[src/rtl/tsb_retry_sched.sv]
// tsb_retry_sched: holds NACKed tsb entries for an exponential backoff,
// then issues retry or free requests on the tsb retry port.
module tsb_retry_sched #(
  parameter int LOG_TSB_SIZE = 3,
  parameter int CNT_W = 16,
  parameter int MAX_SHIFT = 6
) (
  input  logic clk,
  input  logic rstn,
  input  logic [7:0] cfg_base_delay,
  input  logic nack_valid,
  input  logic [LOG_TSB_SIZE-1:0] nack_tsb_id,
  input  logic nack_tied,
  input  logic ack_valid,
  input  logic [LOG_TSB_SIZE-1:0] ack_tsb_id,
  input  logic abort_valid,
  input  logic [LOG_TSB_SIZE-1:0] abort_tsb_id,
  output logic retry_valid,
  input  logic retry_ready,
  output logic [LOG_TSB_SIZE-1:0] retry_tsb_id,
  output logic retry_abort,
  output logic retry_tied,
  output logic [LOG_TSB_SIZE:0] n_waiting,
  output logic empty,
  output logic proto_err
);
  localparam int N = 2**LOG_TSB_SIZE;
  localparam int L = LOG_TSB_SIZE;
  localparam int NW = LOG_TSB_SIZE + 1;

  typedef enum logic [1:0] {
    FLIGHT,
    WAIT,
    READY
  } st_t;

  st_t st [N];
  logic [2:0] att [N];
  logic [CNT_W-1:0] cnt [N];
  logic [N-1:0] tied_q, ab_q, pend;
  logic [L-1:0] last;

  logic [7:0] base;
  logic [31:0] d_full;
  logic [CNT_W-1:0] d_sat, cnt_load;
  logic [2:0] att_inc;
  logic [N-1:0] nk, ak, bk, held, rdy, cand;
  logic [L-1:0] pick, idx;
  logic pick_ok, load, hs;
  logic [NW-1:0] nw;

  assign base = (cfg_base_delay == 8'd0) ? 8'd1 : cfg_base_delay;
  assign d_full = 32'(base) << att[nack_tsb_id];
  assign d_sat = (|(d_full >> CNT_W)) ? '1 : d_full[CNT_W-1:0];
  assign cnt_load = d_sat - CNT_W'(1);
  assign att_inc = (att[nack_tsb_id] >= 3'(MAX_SHIFT)) ?
                   3'(MAX_SHIFT) : att[nack_tsb_id] + 3'd1;
  assign hs = retry_valid & retry_ready;
  assign load = ~retry_valid | retry_ready;
  assign empty = (n_waiting == '0) & ~retry_valid;

  always_comb begin
    nk = '0;
    ak = '0;
    bk = '0;
    held = '0;
    rdy = '0;
    nw = '0;
    for (int i = 0; i < N; i++) begin
      nk[i] = nack_valid && (nack_tsb_id == L'(i));
      ak[i] = ack_valid && (ack_tsb_id == L'(i)) && !nk[i];
      bk[i] = abort_valid && (abort_tsb_id == L'(i));
      held[i] = retry_valid && (retry_tsb_id == L'(i));
      rdy[i] = (st[i] == READY) && !held[i];
      if (st[i] != FLIGHT) nw = nw + NW'(1);
    end
  end

  // Abort-class entries win; round-robin starts after the last pick.
  always_comb begin
    cand = (|(rdy & ab_q)) ? (rdy & ab_q) : rdy;
    pick = '0;
    pick_ok = 1'b0;
    idx = '0;
    for (int k = 1; k <= N; k++) begin
      idx = last + L'(k);
      if (!pick_ok && cand[idx]) begin
        pick_ok = 1'b1;
        pick = idx;
      end
    end
  end

  always_ff @(posedge clk) begin
    if (!rstn) begin
      for (int i = 0; i < N; i++) begin
        st[i] <= FLIGHT;
        att[i] <= '0;
        cnt[i] <= '0;
      end
      tied_q <= '0;
      ab_q <= '0;
      pend <= '0;
      last <= L'(N - 1);
      retry_valid <= 1'b0;
      retry_tsb_id <= '0;
      retry_abort <= 1'b0;
      retry_tied <= 1'b0;
      n_waiting <= '0;
      proto_err <= 1'b0;
    end else begin
      n_waiting <= nw;
      if ((nack_valid && st[nack_tsb_id] != FLIGHT) ||
          (ack_valid && st[ack_tsb_id] != FLIGHT))
        proto_err <= 1'b1;
      for (int i = 0; i < N; i++) begin
        unique case (st[i])
          FLIGHT: begin
            if (nk[i]) begin
              cnt[i] <= cnt_load;
              att[i] <= att_inc;
              tied_q[i] <= nack_tied;
              if (pend[i] || bk[i]) begin
                st[i] <= READY;
                ab_q[i] <= 1'b1;
              end else begin
                st[i] <= WAIT;
              end
            end else begin
              if (ak[i]) begin
                att[i] <= '0;
                pend[i] <= 1'b0;
              end
              if (bk[i]) pend[i] <= 1'b1;
            end
          end
          WAIT: begin
            if (bk[i]) begin
              st[i] <= READY;
              ab_q[i] <= 1'b1;
            end else if (cnt[i] == '0) begin
              st[i] <= READY;
              ab_q[i] <= 1'b0;
            end else begin
              cnt[i] <= cnt[i] - CNT_W'(1);
            end
          end
          READY: begin
            if (held[i]) begin
              if (hs) begin
                st[i] <= FLIGHT;
                if (retry_abort) begin
                  att[i] <= '0;
                  pend[i] <= 1'b0;
                end else if (bk[i]) begin
                  pend[i] <= 1'b1;
                end
              end else if (bk[i]) begin
                pend[i] <= 1'b1;
              end
            end else if (bk[i]) begin
              ab_q[i] <= 1'b1;
              // Loaded behind a live request: abort waits for the next NACK.
              if (load && pick_ok && pick == L'(i) && retry_valid)
                pend[i] <= 1'b1;
            end
          end
          default: st[i] <= FLIGHT;
        endcase
      end
      if (load) begin
        if (pick_ok) begin
          retry_valid <= 1'b1;
          retry_tsb_id <= pick;
          retry_abort <= ab_q[pick] | (bk[pick] & ~retry_valid);
          retry_tied <= tied_q[pick];
          last <= pick;
        end else begin
          retry_valid <= 1'b0;
        end
      end
    end
  end
endmodule

[config.mk]
export PLATFORM = ihp-sg13g2
export DESIGN_NAME = tsb_retry_sched
export DESIGN_NICKNAME = d
export VERILOG_FILES = /design/src/rtl/tsb_retry_sched.sv
export SDC_FILE = /design/constraint.sdc
export NUM_CORES = 1
export LEC_CHECK = 0
export ABC_AREA = 1
export BUFFER_PORTS_ARGS = -buffer_cell sg13g2_buf_2
export CORE_MARGIN = 35
export CORE_UTILIZATION = 59
export CTS_CLUSTER_SIZE = 6
export DETAILED_ROUTE_END_ITERATION = 7
export PLACE_DENSITY = 0.77
export SLEW_MARGIN = 20
export SYNTH_ARGS = -nofsm -noshare
export SYNTH_HDL_FRONTEND = slang
export SYNTH_SLANG_ARGS = --single-unit
[constraint.sdc]
create_clock -name clk -period 3.6 [get_ports clk]
set_input_delay 0.72 -clock clk [delete_from_list [all_inputs] [get_ports clk]]
set_output_delay 0.72 -clock clk [all_outputs]
set_load 0.01 [all_outputs]
==> key figures <==
Clock network
  • Worst-path clk slew: 20 ps
  • CTS tree: done
  • Clock root buffer: buf_8
  • CTS sink count: 206
  • Clock Tree Buf Depth: 3
  • Clock latency on the worst-skew pair: 310 ps
  • Setup Fix Bufs, Post-CTS: 0
  • Post-cts resize count: 0
  • Htree depth: 3
  • CTS buffer count: 44
  • CTS Hold Bufs: 0

Layout
  • Area growth from synthesis to layout: 8.39%
  • Ant diodes: 0
  • Share of layout cells above drive strength 1: 0.146
  • Final nets: 2318
  • Fillers: 2399
  • Final Cell Area: 29500 um^2

STA
  • Clk_skew: 11.4 ps
  • Minimum hold slack: 279 ps
  • Max Clock Freq: 315 MHz
  • Slew margin rel.: 0.676
  • Final setup viols: 0
  • Fin Setup TNS: 0 ps
  • Unrepaired setup endpoints after global routing: false
  • Fin crit share: 0.882
  • Endpoints failing hold: 0
  • Slew Limit Fails: 0
  • Worst-Margin Slew: 812 ps
  • Min Clock Period, post-route: 3180 ps
  • Pins over their fanout limit: 0

Setup path
  • R2r setup slk: 610 ps
  • Crit-path slowest cell: nor2_1
  • Crit-path max FO: 7
  • Worst r2r src: retry_valid
  • CP Buf/Inv Count: 5
  • Worst path arrival time: 3360 ps
  • CP cell instances: buf_2, inv_1, nor2_1, a22oi_1, nand3_1, nand2_1, buf_1, buf_1, o21ai_1, nand2b_1, o21ai_1, nand2_1, o21ai_1, nor2_2, nand3_1, nor2b_2, nand2_1, nor2b_2, nand2_2, nor2_1, xnor2_1, buf_1, o21ai_1
  • Crit path top cell by count: o21ai_1
  • Critical Setup Path Class: primary input to flip-flop
  • Cells on worst reg2reg path: 20
  • CP required: 3780 ps
  • R2R Path End: pend[1]
  • Crit start category: primary input
  • Worst setup EP type: flip-flop
  • CP peak stage delay: 230 ps
  • Cell family with most CP delay: simple AND/OR/NAND/NOR gates

Job
  • Max cap viols: 0

Pwr
  • Cell area power density: 271 nW/um^2
  • Static leakage: 1150 nW
  • Peak supply drop: 7300 uV

Min path
  • Hold Path Class: flip-flop to flip-flop
  • Worst Hold Launch: cnt[1][31]
  • Hold Crit Endpoint: cnt[1][31]
  • Hold path cells: 1

GRT
  • Initial antenna violation count: 0
  • Number of global-route vias before repair: 13400
  • GRT overflow: 0
  • Total Routing Usage GR: 0.0922
  • Largest net degree at the start of global routing: 9
  • Global-route wire length before repair: 88.9 mm

Yosys
  • Synth area leader: dfrbpq_1
  • Top cells by count, synth: nand2_1 (299), inv_1 (227), o21ai_1 (211)
  • Syn_area_per_cell: 13.3 um^2
  • Synthesized flop and latch total: 206
  • Synth Flop Type: dfrbpq_1
  • Sequential area share after synthesis: 0.371
  • Top post-synthesis cells by area: dfrbpq_1 (37%), nand2_1 (8.0%), o21ai_1 (7.0%), nand3_1 (5.1%), inv_1 (4.5%)
  • Distinct cells, synth: 38
  • Synthesized cell area: 27200 um^2
  • Gate Count Post-Synth: 2043
  • Yosys top cell area share: 0.371
  • Synth warn: 1
  • Top-count cell post-synth: nand2_1

Drt
  • Drt first-iter violations: 992
  • WL per Instance: 25.3 um
  • DRT Pass-1 Iters: 4
  • DR vias/cell: 6.08
  • Drt drc: 0
  • ANT nets after route: 0
  • Routed via count: 14000
  • Top Layer Used: Metal5
  • Total Wirelength: 58.2 mm
  • Metal3 routed WL: 24.4 mm
  • Metal4 routed WL: 4.49 mm
  • Metal2 wire length: 29.2 mm

Die
  • Die Y: 285 um
  • Boundary Pins: 36
  • Tapcells: 0
  • Die width: 285 um
  • DIE AREA: 81100 um^2
  • Row count: 56
  • Initial Util: 0.599
  • Core area: 45400 um^2

Placed design
  • Gpl congestion: 0.540
  • Port Buffers: 35
  • Placed cell area: 27500 um^2
  • Dpl hpwl: 46.0 mm

Status
  • Outcome: completed
==> worst max path at each step <==
stage | startpoint | end | slack, ps | cells after the start
after global placement | nack_tsb_id[1] | cnt[0][61] | 340 | 23
after detailed placement | nack_tsb_id[1] | cnt[0][61] | 170 | 23
final | nack_tsb_id[1] | cnt[0][61] | 420 | 23
after floorplan | nack_tsb_id[0] | cnt[1][29] | 830 | 27
after global routing | nack_tsb_id[1] | cnt[0][29] | 150 | 23
after CTS | nack_tsb_id[1] | cnt[0][61] | 510 | 23
==> layout make-up <==
type,count,area (um^2),area share
clock buffers,49,2030,0.0687
flip-flops and latches,206,10100,0.342
clock inverters,1,10.9,0.000369
tie cells,206,1500,0.0507
inverters,306,1930,0.0653
multi-input cells,1419,13100,0.443
repair buffers,111,880,0.0298
==> per-layer routing <==
metal,vias to the layer above,global-route usage
Metal5,-,0
Metal4,14,0.00936
Metal2,6373,0.228
Metal1,7022,-
Metal3,565,0.141
==> stage by stage <==
step | total power, mW | setup slack, ps | cells | util
CTS | 7.95 | 509 | 2298 | 0.650
global placement | 5.30 | 343 | 2248 | 0.605
global route | 8.30 | 151 | 2298 | 0.650
floorplan | 5.06 | 833 | 2248 | -
detailed placement | 5.35 | 167 | 2248 | 0.605
finish | 7.99 | 424 | 2298 | 0.650
==> state kept, by name, summed over array words and instances (netlist names) <==
| signal | flops |
|---|---|
| retry_valid | 1 |
| pend | 8 |
| att | 24 |
| last | 3 |
| retry_tsb_id | 3 |
| retry_abort | 1 |
| tied_q | 8 |
| retry_tied | 1 |
| proto_err | 1 |
| cnt | 128 |
| st | 16 |
| ab_q | 8 |
| n_waiting | 4 |
==> cell families after synthesis <==
logic type / after synthesis / share of synthesized area
compound gates: 436 / 0.155
xor+xnor: 64 / 0.0341
buf+inv: 417 / 0.149
flops: 206 / 0.371
mux: 2 / 0.00133
other cells: 1 / 0.000267
simple gates: 917 / 0.290
==> report_power, final <==
group	switching [mW]	internal, mW
logic	1.40	0.616
registers	0.0873	3.28
clock network	0.814	1.79
total	2.30	5.69
==> layout by cell type (no fill, tap or decap), types with 42 or more instances in the layout <==
master and n:
inv_2 55, o21ai_1 211, buf_1 70, a22oi_1 85, nand2_1 299, nor2_2 104
nor2_1 163, nand2_2 42, inv_1 227, dfrbpq_1 206, nor2b_1 44, nand3_1 152
nand2b_1 50, tiehi 206, a21oi_1 113
No activity file was read; power rests on OpenSTA's default activity.
